[src/rtl/fifo_wptr_full_if.sv]
// Write-side bus of the async FIFO write-pointer block.
// walmost_full exists only when FIFO_WPTR_ALMOST_FULL_EN is defined.
interface fifo_wptr_full_if #(
  parameter int ADDRSIZE = 4
);
  logic                winc;
  logic [ADDRSIZE:0]   rptr;
  logic                wovf_clr;
  logic [ADDRSIZE-1:0] waddr;
  logic [ADDRSIZE:0]   wptr;
  logic                wfull;
  logic [ADDRSIZE:0]   wlevel;
  logic                wovf;
`ifdef FIFO_WPTR_ALMOST_FULL_EN
  logic                walmost_full;
`endif

  modport master (
    output winc, rptr, wovf_clr,
    input  waddr, wptr, wfull, wlevel, wovf
`ifdef FIFO_WPTR_ALMOST_FULL_EN
    , input walmost_full
`endif
  );

  modport slave (
    input  winc, rptr, wovf_clr,
    output waddr, wptr, wfull, wlevel, wovf
`ifdef FIFO_WPTR_ALMOST_FULL_EN
    , output walmost_full
`endif
  );
endinterface

[src/rtl/fifo_wptr_full.sv]
// Write-domain pointer, full flag, fill level and sticky overflow for the async FIFO.
// Optional almost-full output enabled by defining FIFO_WPTR_ALMOST_FULL_EN.
module fifo_wptr_full #(
  parameter int ADDRSIZE  = 4,
  parameter int AF_MARGIN = 2
) (
  input  logic               wclk,
  input  logic               wrst_n,
  fifo_wptr_full_if.slave    bus
);
  localparam int DEPTH = 1 << ADDRSIZE;

  logic [ADDRSIZE:0] wq1_reg;
  logic [ADDRSIZE:0] wq2_reg;
  logic [ADDRSIZE:0] wbin_reg;
  logic [ADDRSIZE:0] wptr_reg;
  logic [ADDRSIZE:0] wlevel_reg;
  logic              wfull_reg;
  logic              wovf_reg;

  logic              acc;
  logic [ADDRSIZE:0] wbin_next;
  logic [ADDRSIZE:0] wgray_next;
  logic [ADDRSIZE:0] rbin_s;
  logic [ADDRSIZE:0] full_cmp;
  logic [ADDRSIZE:0] level_next;
  logic              wfull_next;
  logic              wovf_next;

  assign acc        = bus.winc & ~wfull_reg;
  assign wbin_next  = wbin_reg + {{ADDRSIZE{1'b0}}, acc};
  assign wgray_next = wbin_next ^ (wbin_next >> 1);

  // Gray-to-binary: each binary bit is the XOR of all Gray bits at or above it.
  generate
    for (genvar gi = 0; gi <= ADDRSIZE; gi++) begin : g_g2b
      assign rbin_s[gi] = ^wq2_reg[ADDRSIZE:gi];
    end
  endgenerate

  assign full_cmp   = {~wq2_reg[ADDRSIZE:ADDRSIZE-1], wq2_reg[ADDRSIZE-2:0]};
  assign wfull_next = (wgray_next == full_cmp);
  assign level_next = wbin_next - rbin_s;

  always_comb begin
    wovf_next = wovf_reg;
    if (bus.winc & wfull_reg)
      wovf_next = 1'b1;
    else if (bus.wovf_clr)
      wovf_next = 1'b0;
  end

  always_ff @(posedge wclk or negedge wrst_n) begin
    if (!wrst_n) begin
      wq1_reg    <= '0;
      wq2_reg    <= '0;
      wbin_reg   <= '0;
      wptr_reg   <= '0;
      wfull_reg  <= 1'b0;
      wlevel_reg <= '0;
      wovf_reg   <= 1'b0;
    end else begin
      wq1_reg    <= bus.rptr;
      wq2_reg    <= wq1_reg;
      wbin_reg   <= wbin_next;
      wptr_reg   <= wgray_next;
      wfull_reg  <= wfull_next;
      wlevel_reg <= level_next;
      wovf_reg   <= wovf_next;
    end
  end

  assign bus.waddr  = wbin_reg[ADDRSIZE-1:0];
  assign bus.wptr   = wptr_reg;
  assign bus.wfull  = wfull_reg;
  assign bus.wlevel = wlevel_reg;
  assign bus.wovf   = wovf_reg;

`ifdef FIFO_WPTR_ALMOST_FULL_EN
  localparam logic [ADDRSIZE:0] AF_THRESH = (ADDRSIZE+1)'(DEPTH - AF_MARGIN);

  logic walmost_full_reg;

  always_ff @(posedge wclk or negedge wrst_n) begin
    if (!wrst_n)
      walmost_full_reg <= 1'b0;
    else
      walmost_full_reg <= (level_next >= AF_THRESH);
  end

  assign bus.walmost_full = walmost_full_reg;
`endif
endmodule

[src/flat_wrapper.sv]
// flat-port wrapper written by rule: the top's interface ports become plain ports
module fifo_wptr_full_flat 
#(
  parameter int ADDRSIZE  = 4,
  parameter int AF_MARGIN = 2
)
  (wclk, wrst_n, bus_winc, bus_rptr, bus_wovf_clr, bus_waddr, bus_wptr, bus_wfull, bus_wlevel, bus_wovf);
  fifo_wptr_full_if #(.ADDRSIZE(ADDRSIZE)) bus_i ();
  input  logic wclk;
  input  logic wrst_n;
  input wire logic [$bits(bus_i.winc)-1:0] bus_winc;
  input wire logic [$bits(bus_i.rptr)-1:0] bus_rptr;
  input wire logic [$bits(bus_i.wovf_clr)-1:0] bus_wovf_clr;
  output wire logic [$bits(bus_i.waddr)-1:0] bus_waddr;
  output wire logic [$bits(bus_i.wptr)-1:0] bus_wptr;
  output wire logic [$bits(bus_i.wfull)-1:0] bus_wfull;
  output wire logic [$bits(bus_i.wlevel)-1:0] bus_wlevel;
  output wire logic [$bits(bus_i.wovf)-1:0] bus_wovf;
  assign bus_i.winc = bus_winc;
  assign bus_i.rptr = bus_rptr;
  assign bus_i.wovf_clr = bus_wovf_clr;
  assign bus_waddr = bus_i.waddr;
  assign bus_wptr = bus_i.wptr;
  assign bus_wfull = bus_i.wfull;
  assign bus_wlevel = bus_i.wlevel;
  assign bus_wovf = bus_i.wovf;
  fifo_wptr_full #(.ADDRSIZE(ADDRSIZE), .AF_MARGIN(AF_MARGIN)) u_core (.wclk(wclk), .wrst_n(wrst_n), .bus(bus_i));
endmodule
[config.mk]
export PLATFORM = asap7
export DESIGN_NAME = fifo_wptr_full_flat
export DESIGN_NICKNAME = d
export VERILOG_FILES = /design/src/rtl/fifo_wptr_full_if.sv /design/src/rtl/fifo_wptr_full.sv /design/src/flat_wrapper.sv
export SDC_FILE = /design/constraint.sdc
export NUM_CORES = 1
export LEC_CHECK = 0
export BUFFER_PORTS_ARGS = -buffer_cell BUFx2_ASAP7_75t_R
export CAP_MARGIN = 20
export CORE_MARGIN = 1
export CORE_UTILIZATION = 38
export CORNER = TC
export DETAILED_ROUTE_END_ITERATION = 7
export PLACE_DENSITY = 0.59
export SLEW_MARGIN = 20
export SYNTH_ARGS = -nofsm -noshare
export SYNTH_HDL_FRONTEND = slang
export SYNTH_SLANG_ARGS = --single-unit
[constraint.sdc]
# times in ps, capacitances in fF
create_clock -name wclk -period 1015 [get_ports wclk]
set_input_delay 50.75 -clock wclk [delete_from_list [all_inputs] [get_ports wclk]]
set_output_delay 50.75 -clock wclk [all_outputs]
set_load 0.5 [all_outputs]
==> impl_metrics.csv, run 1 <==
group,metric,value,unit
cells_and_area,layout.nets,166,
drt,num_vias,922,
cts,h-tree-depth,1,
setup_path,crit_path_start_kind,"flip-flop",
synth,synth_top_area_share,0.568,
pwr,ir_drop,0.978,mV
cells_and_area,drive_above_1_share,0.412,
floorplan,io_pins,25,
global_route,grtUsageTotal,0.0423,
placement,dp_hpwl,193,um
setup_path,critPathBufInv,0,
cells_and_area,regArea,9.86,um^2
floorplan,core.rowCount,24,
cts,cts_resized,0,
setup_path,path_depth,9,
setup_path,cp-end-kind,"flip-flop",
synth,synth_comb_area_leader,"XOR/XNOR gates",
drt,wl_per_cell,1.18,um
setup_path,slowest_stage,"DFFASRHQNx1",
setup_path,worstSetupPathType,"flip-flop to flip-flop",
cts,clock_sinks,26,
sta,tightest_slew,111,ps
pwr,power.density,6080,nW/um^2
run_status,status,"complete, no violations",
sta,slew_headroom,0.654,
cells_and_area,multi_input_area,6.33,um^2
placement,place_area,21.6,um^2
synth,yosys.area.top_type,"DFFASRHQNx1",
sta,fin_setup_tns,0,ps
cells_and_area,num_antenna_cells,0,
cts,path_clk_slew,40,ps
floorplan,dieArea,76.7,um^2
floorplan,start_util,0.400,
cts,root_buffer,"BUFx2",
floorplan,core,43.4,um^2
setup_path,r2r_cells,9,
cts,numCtsBuffers,3,
sta,fin_crit,395,ps
drt,drc,0,
cells_and_area,fillers,229,
synth,yosys.area_share.simple,0.0857,
cts,clock_latency,49,ps
global_route,grt_overflow,0,
sta,fin_ws,620,ps
synth,yosysSeqAreaShare,0.568,
sta,timing_hold_violations_final,0,
synth,synthArstFlopShare,1.00,
setup_path,cp.arrival,433,ps
cells_and_area,area.growth.synth_to_final,27.8,%
sta,setup-violations-final,0,
sta,slew_violations,0,
cells_and_area,layout_commonest_cell,"BUFx2",
setup_path,crit_required,1053,ps
synth,synth_xor_area_frac,0.179,
cts,clk_path_buf_depth,2,
synth,synth_compound_area_frac,0.0765,
placement,port_buffers,24,
synth,synth_flop_cell,"DFFASRHQNx1",
floorplan,dieHeight,8.76,um
sta,fmax,2530,MHz
drt,dr.pass1.iters,2,
synth,netlist_instances,96,
synth,yosys_warnings,1,
global_route,grt_pass1_vias,921,
synth,synth-adder-area-share,0.0235,
pwr,cellLeakagePower,0.0122,uW
setup_path,path_delay_family,"XOR/XNOR gates",
cells_and_area,final_area,22.2,um^2
cts,cts_tree,"built",
synth,syn_area_per_cell,0.181,um^2
cells_and_area,layout_common_cells,"32 x BUFx2, 26 x DFFASRHQNx1, 26 x TIEHIx1",
floorplan,die_w,8.76,um
global_route,grt_pass1_wl,416,um
setup_path,crit_top_cell,"XOR2x2",
synth,netlist_area,17.4,um^2
synth,synth-seq-cells,26,
drt,vias_per_cell,4.59,
sta,clock_skew,4.53,ps
placement,globalplace.congestion,0.485,
drt,ant_nets,0,
synth,synth_area_leaders,"DFFASRHQNx1 57%, XNOR2x2 8.3%, INVx1 5.8%",
cells_and_area,fin_util,0.511,
setup_path,max_stage_delay,76,ps
sta,post-route-period-util,0.389,
hold_path,holdCritPathClass,"input port to asynchronous set/reset pin",
sta,fin_hold_ws,10.1,ps
setup_path,cp_max_fo,5,
synth,yosys.cell_types.count,22,
placement,pre_cts_ws,623,ps
drt,wl,237,um
global_route,grt_max_degree,27,
cts,cts_setup_buffers,0,
drt,first_iter_violations,3,
run,maxCapViolations,0,
setup_path,path_cells,"XOR2x2 -> XNOR2x1 -> XOR2x2 -> XNOR2x1 -> OR2x2 -> FAx1 -> OR3x1 -> OA221x2 -> XOR2x2",
sta,grt_setup_unrepaired,"false",
## power breakdown
part	internal (uW)	total, uW	switching, uW
Clock	3.11	11.4	8.26
Sequential	43.0	48.7	5.69
Combinational	42.5	74.8	32.3
Total	88.6	135	46.3
## stage by stage
stage                     total power, uW  std cells
after floorplan                       109        121
after detailed placement              125        193
final                                 135        201
after global routing                  141        201
after global placement                125        193
after CTS                             137        201
## cells by family after synthesis
group | count (synthesis)
AO/OA/AOI/OAI | 9
XOR/XNOR | 19
adder cells (fa/ha/maj) | 2
buffers and inverters | 25
flip-flops | 26
other | 1
AND/OR/NAND/NOR | 14
## final timing paths
kind	slack [ps]	end	start
setup / recovery	620	u_core.bus.wlevel[4]	u_core.wq2_reg[4]
hold / removal	10	u_core.bus.wovf	wrst_n
setup reg to reg	620	u_core.bus.wlevel[4]	u_core.wq2_reg[4]
hold reg to reg	41	u_core.wq2_reg[2]	u_core.wq1_reg[2]
max in group asynchronous	976	u_core.wq2_reg[4]	wrst_n
min in group wclk	11	u_core.wq1_reg[3]	bus_rptr[3]
## layout make-up
class | instances | share of cell area
Tap cell | 48 | 0.0631
Clock buffer | 3 | 0.00986
Inverter | 25 | 0.0506
Tie cell | 26 | 0.0513
Multi-Input combinational cell | 44 | 0.285
Timing Repair Buffer | 29 | 0.0953
Sequential cell | 26 | 0.444
## synthesized netlist by cell type, drive strengths merged (2+ instances only)
cell	instances
AND2	2
DFFASRHQN	26
FA	2
INV	25
NOR2	3
OA21	4
OA31	2
OR2	3
OR3	2
XNOR2	13
XOR2	6
## per-layer routing
metal / vias up / global-route usage / wire, um
M2: 507 / 0.0885 / 90
M1: 363 / - / -
M4: 10 / 0.0139 / 19
M6: 0 / 0 / 0
M7: - / 0 / 0
M5: 0 / 0.0191 / 8
M3: 42 / 0.0854 / 118
## repair_timing
item                                   in CTS  in global routing
setup endpoints to repair                   0                  0
hold buffers                                5                  0
endpoints found under the hold margin       5                  0
Note: power is estimated with default switching activity, not from simulation.
==> inputs of run 2 (changes only) <==
clock period = 395 ps   (was 1015 ps; I/O delays follow)
==> run 2 against run 1 <==
Cell count increased by 8.5%. Clock power rose to 3.4 times the previous value. Utilization is 3.2 points higher. Critical endpoint unchanged. Largest cell class unchanged. Highest routed layer unchanged.
==> impl_metrics.csv, run 2 (synthesized netlist as in run 1, its figures left out) <==
group,metric,value,unit
sta,tightest_slew,116,ps
cells_and_area,layout_common_cells,"46 x BUFx2, 26 x DFFASRHQNx1, 26 x TIEHIx1",
sta,clock_skew,4.48,ps
floorplan,dieHeight,8.76,um
cells_and_area,multi_input_area,6.33,um^2
drt,dr.pass1.iters,2,
setup_path,crit_required,434,ps
cts,clock_sinks,26,
cells_and_area,layout_commonest_cell,"BUFx2",
drt,vias_per_cell,4.69,
global_route,grt_overflow,0,
floorplan,io_pins,25,
pwr,combPwrFrac,0.545,
setup_path,cp_max_fo,3,
drt,wl_per_cell,1.22,um
cts,clock_latency,50,ps
floorplan,core,43.4,um^2
drt,drc,0,
setup_path,slowest_stage,"DFFASRHQNx1",
setup_path,path_cells,"XOR2x2 -> XNOR2x1 -> XOR2x2 -> XNOR2x1 -> OR2x2 -> FAx1 -> OR3x1 -> OA221x2 -> XOR2x2",
cts,cts_setup_buffers,0,
cts,path_clk_slew,42,ps
cells_and_area,area.growth.synth_to_final,35.7,%
setup_path,crit_top_cell,"XOR2x2",
floorplan,core.rowCount,24,
drt,first_iter_violations,13,
sta,setup-violations-final,0,
pwr,switchingPower,121,uW
drt,num_vias,1023,
cts,root_buffer,"BUFx2",
hold_path,holdCritPathClass,"input port to flip-flop",
run_status,status,"complete, no violations",
global_route,grt_pass1_vias,1022,
pwr,clkPwrFrac,0.107,
floorplan,die_w,8.76,um
cts,cts_tree,"built",
pwr,cellLeakagePower,0.0136,uW
pwr,power.internal,239,uW
setup_path,cp.arrival,424,ps
pwr,pwr-share-seq,0.347,
setup_path,max_stage_delay,73,ps
drt,wl,267,um
cells_and_area,fillers,249,
global_route,grtUsageTotal,0.0464,
pwr,ir_drop,2.69,mV
floorplan,start_util,0.400,
cells_and_area,regArea,9.86,um^2
placement,globalplace.congestion,0.480,
sta,timing_hold_violations_final,0,
sta,grt_setup_unrepaired,"false",
setup_path,critPathBufInv,0,
sta,fmax,2600,MHz
placement,port_buffers,24,
cts,clk_path_buf_depth,2,
setup_path,crit_path_start_kind,"flip-flop",
cells_and_area,num_antenna_cells,0,
setup_path,path_delay_family,"XOR/XNOR gates",
sta,slew_violations,0,
global_route,grt_max_degree,27,
sta,fin_setup_tns,0,ps
cts,numCtsBuffers,3,
setup_path,cp-end-kind,"flip-flop",
placement,dp_hpwl,200,um
cts,cts_resized,0,
global_route,grt_pass1_wl,439,um
sta,post-route-period-util,0.974,
cells_and_area,final_area,23.5,um^2
setup_path,worstSetupPathType,"flip-flop to flip-flop",
cts,h-tree-depth,1,
run,maxCapViolations,0,
pwr,power.density,15300,nW/um^2
floorplan,dieArea,76.7,um^2
drt,ant_nets,0,
pwr,p_sw_frac,0.336,
sta,slew_headroom,0.637,
cells_and_area,layout.nets,182,
placement,place_area,21.8,um^2
sta,fin_crit,385,ps
cells_and_area,drive_above_1_share,0.471,
run 2: cell count changes in the layout (fill, tap and decap cells not counted), sizes merged:
cell	delta
BUF	+17
run 2: stage by stage:
step	total power (uW)	cells	utilization	hold slack, ps	setup slack (ps)
floorplan	279	121	-	-1.41	13.9
global placement	322	195	0.502	25.1	18.6
detailed placement	324	195	0.502	25.2	12.2
CTS	365	218	0.543	2.39	7.98
global route	376	218	0.543	2.14	0.612
finish	360	218	0.543	3.85	10.1
run 2: layer usage:
metal | wire length [um] | track usage
M2 | 88 | 0.0801
M3 | 148 | 0.108
M4 | 20 | 0.0155
M5 | 10 | 0.0208
M6 | 0 | 0
M7 | 0 | 0
run 2: layout make-up:
cell class / count / share of cell area
Inverter: 25 / 0.0477
Sequential cell: 26 / 0.419
Timing Repair Buffer: 45 / 0.141
Tap cell: 48 / 0.0594
Clock buffer: 4 / 0.0167
Multi-Input combinational cell: 44 / 0.269
Tie cell: 26 / 0.0483
run 2: timing repair:
item / 4_1_cts / 5_1_grt
hold buffers: 19 / 0
hold endpoints to repair: 32 / 0
setup endpoints to repair: 0 / 1
run 2: power by group through the flow:
stage               sequential, uW  clock, uW  combinational, uW
global placement               128          0                194
finish                         125       38.7                196
floorplan                      127          0                152
global route                   127       41.2                208
CTS                            125       39.6                200
detailed placement             128          0                195
run 2: worst paths after layout:
path	slack, ps	from	endpoint	cells after the start
min in group asynchronous	9	wrst_n	u_core.bus.wptr[0]	3
max in group asynchronous	354	wrst_n	u_core.wq2_reg[4]	3
min	4	bus_wovf_clr	u_core.bus.wovf	4
max	10	u_core.wq2_reg[3]	u_core.bus.wlevel[4]	9
max reg2reg	10	u_core.wq2_reg[3]	u_core.bus.wlevel[4]	9
min reg2reg	44	u_core.wq1_reg[0]	u_core.wq2_reg[0]	1
run 2: worst register-to-register path: cells and delay by family, from the launching register on:
family / cells / stage delay (ps)
AND/OR/NAND/NOR: 2 / 66
AO/OA/AOI/OAI: 1 / 33
XOR/XNOR: 5 / 172
flip-flops: 1 / 73
adder cells (fa/ha/maj): 1 / 31
==> inputs of run 3 (changes only) <==
PLACE_DENSITY = not set   (was 0.59)
==> run 3 against run 2 <==
Via count up 1.1%. Critical endpoint unchanged. Critical path depth unchanged. First-iteration DRC count down 54%. Cell count up 0.46%. Maximum frequency up 0.12%. Largest power group unchanged. Critical path type unchanged.
==> impl_metrics.csv, run 3 (synthesized netlist as in run 1, its figures left out) <==
group,metric,value,unit
drt,wl,266,um
floorplan,start_util,0.400,
cells_and_area,area.growth.synth_to_final,36.2,%
drt,vias_per_cell,4.72,
pwr,cellLeakagePower,0.0138,uW
drt,m2_length,91,um
floorplan,core,43.4,um^2
cells_and_area,layout.nets,183,
floorplan,dieArea,76.7,um^2
cells_and_area,layout_common_cells,"46 x BUFx2, 26 x DFFASRHQNx1, 26 x TIEHIx1",
sta,grt_setup_unrepaired,"false",
sta,clock_skew,5.27,ps
sta,fin_setup_tns,0,ps
global_route,grt_pass1_vias,996,
setup_path,worstReg2RegStart,"u_core.wq2_reg[3]",
setup_path,worstSetupPathType,"flip-flop to flip-flop",
global_route,grt_overflow,0,
setup_path,cp.arrival,424,ps
setup_path,r2r-end,"u_core.bus.wlevel[4]",
cts,clock_sinks,26,
sta,fmax,2600,MHz
setup_path,crit_required,435,ps
setup_path,crit_path_start_kind,"flip-flop",
pwr,ir_drop,2.49,mV
placement,globalplace.congestion,0.493,
drt,dr.pass1.iters,2,
hold_path,hold_path_depth,4,
cts,h-tree-depth,1,
cts,cts_resized,0,
cells_and_area,layout_commonest_cell,"BUFx2",
cts,numCtsBuffers,3,
cells_and_area,fin_util,0.545,
drt,drc,0,
drt,wl_m3,144,um
setup_path,r2r_slack,11,ps
setup_path,cp_max_fo,3,
placement,dp_hpwl,198,um
cts,clk_path_buf_depth,2,
drt,ant_nets,0,
global_route,grt_max_degree,27,
pwr,power.density,15300,nW/um^2
sta,fin_hold_ws,4.02,ps
drt,m4_length,24,um
placement,port_buffers,24,
hold_path,worst_hold_path.endpoint,"u_core.bus.wovf",
drt,wl_per_cell,1.21,um
sta,slew_headroom,0.644,
global_route,grtUsageTotal,0.0447,
global_route,grt_pass1_wl,435,um
run,maxCapViolations,0,
setup_path,critPathLaunch,"u_core.wq2_reg[3]",
cells_and_area,num_antenna_cells,0,
floorplan,io_pins,25,
sta,timing_hold_violations_final,0,
floorplan,core.rowCount,24,
drt,num_vias,1034,
cts,path_clk_slew,44,ps
sta,fin_crit,384,ps
cts,clock_latency,50,ps
sta,tightest_slew,114,ps
floorplan,dieHeight,8.76,um
setup_path,r2r_cells,9,
setup_path,cp-end-kind,"flip-flop",
run_status,status,"complete, no violations",
cells_and_area,drive_above_1_share,0.474,
cts,root_buffer,"BUFx2",
cts,cts_tree,"built",
sta,post-route-period-util,0.973,
hold_path,holdCritPathClass,"input port to flip-flop",
sta,setup-violations-final,0,
floorplan,die_w,8.76,um
drt,first_iter_violations,6,
hold_path,min_from,"bus_wovf_clr",
sta,slew_violations,0,
## run 3: cell count changes in the layout (fill, tap and decap cells not counted), sizes merged
cell,change
BUF,+1
## run 3: layout make-up
type                            count  area, um^2
Tie cell                           26        1.14
Fill cell                         225        19.8
Inverter                           25        1.12
Sequential cell                    26        9.86
Timing Repair Buffer               46        3.40
Clock buffer                        4       0.394
Tap cell                           48        1.40
Multi-Input combinational cell     44        6.33
## run 3: critical path, stage by stage (launching register included)
cell	delay, ps
DFFASRHQNx1	71
XOR2x2	36
XNOR2x1	28
XOR2x2	45
XNOR2x1	28
OR2x2	27
FAx1	32
OR3x1	40
OA221x2	34
XOR2x2	33
## run 3: metal layers
metal  part of all wire  track usage  up-vias
M7                    0            0        -
M6                    0            0        0
M5                0.023       0.0135        0
M4                0.090       0.0172        9
M3                 0.54        0.100       50
M2                 0.34       0.0854      578
M1                    -            -      397
## run 3: metrics by stage
step / instances / power (uW) / setup slack (ps) / cell area, um^2
after floorplan: 121 / 279 / 13.9 / 18.4
after global placement: 195 / 322 / 18.9 / 21.8
after detailed placement: 195 / 324 / 14.4 / 21.8
after CTS: 218 / 366 / 7.94 / 23.5
after global routing: 219 / 376 / 1.35 / 23.6
final: 219 / 361 / 10.6 / 23.6
## run 3: worst max path at each step
stage / to / slack [ps]
2_1_floorplan: u_core.bus.wlevel[4] / 14
3_3_place_gp: u_core.bus.wlevel[3] / 19
3_5_place_dp: u_core.bus.wlevel[3] / 14
4_1_cts: u_core.bus.wlevel[4] / 8
5_1_grt: u_core.bus.wlevel[4] / 1
6_report: u_core.bus.wlevel[4] / 11
## run 3: power breakdown
| group | internal [uW] | switching [uW] | total (uW) |
|---|---|---|---|
| combinational | 112 | 84.9 | 197 |
| clock | 16.4 | 22.8 | 39.1 |
| sequential | 111 | 14.6 | 125 |
| total | 239 | 122 | 361 |
## run 3: repair_timing
item                                    4_1_cts  5_1_grt
hold endpoints to repair                     32        0
setup buffers                                 0        1
hold buffers                                 19        0
endpoints found under the setup margin        0        1
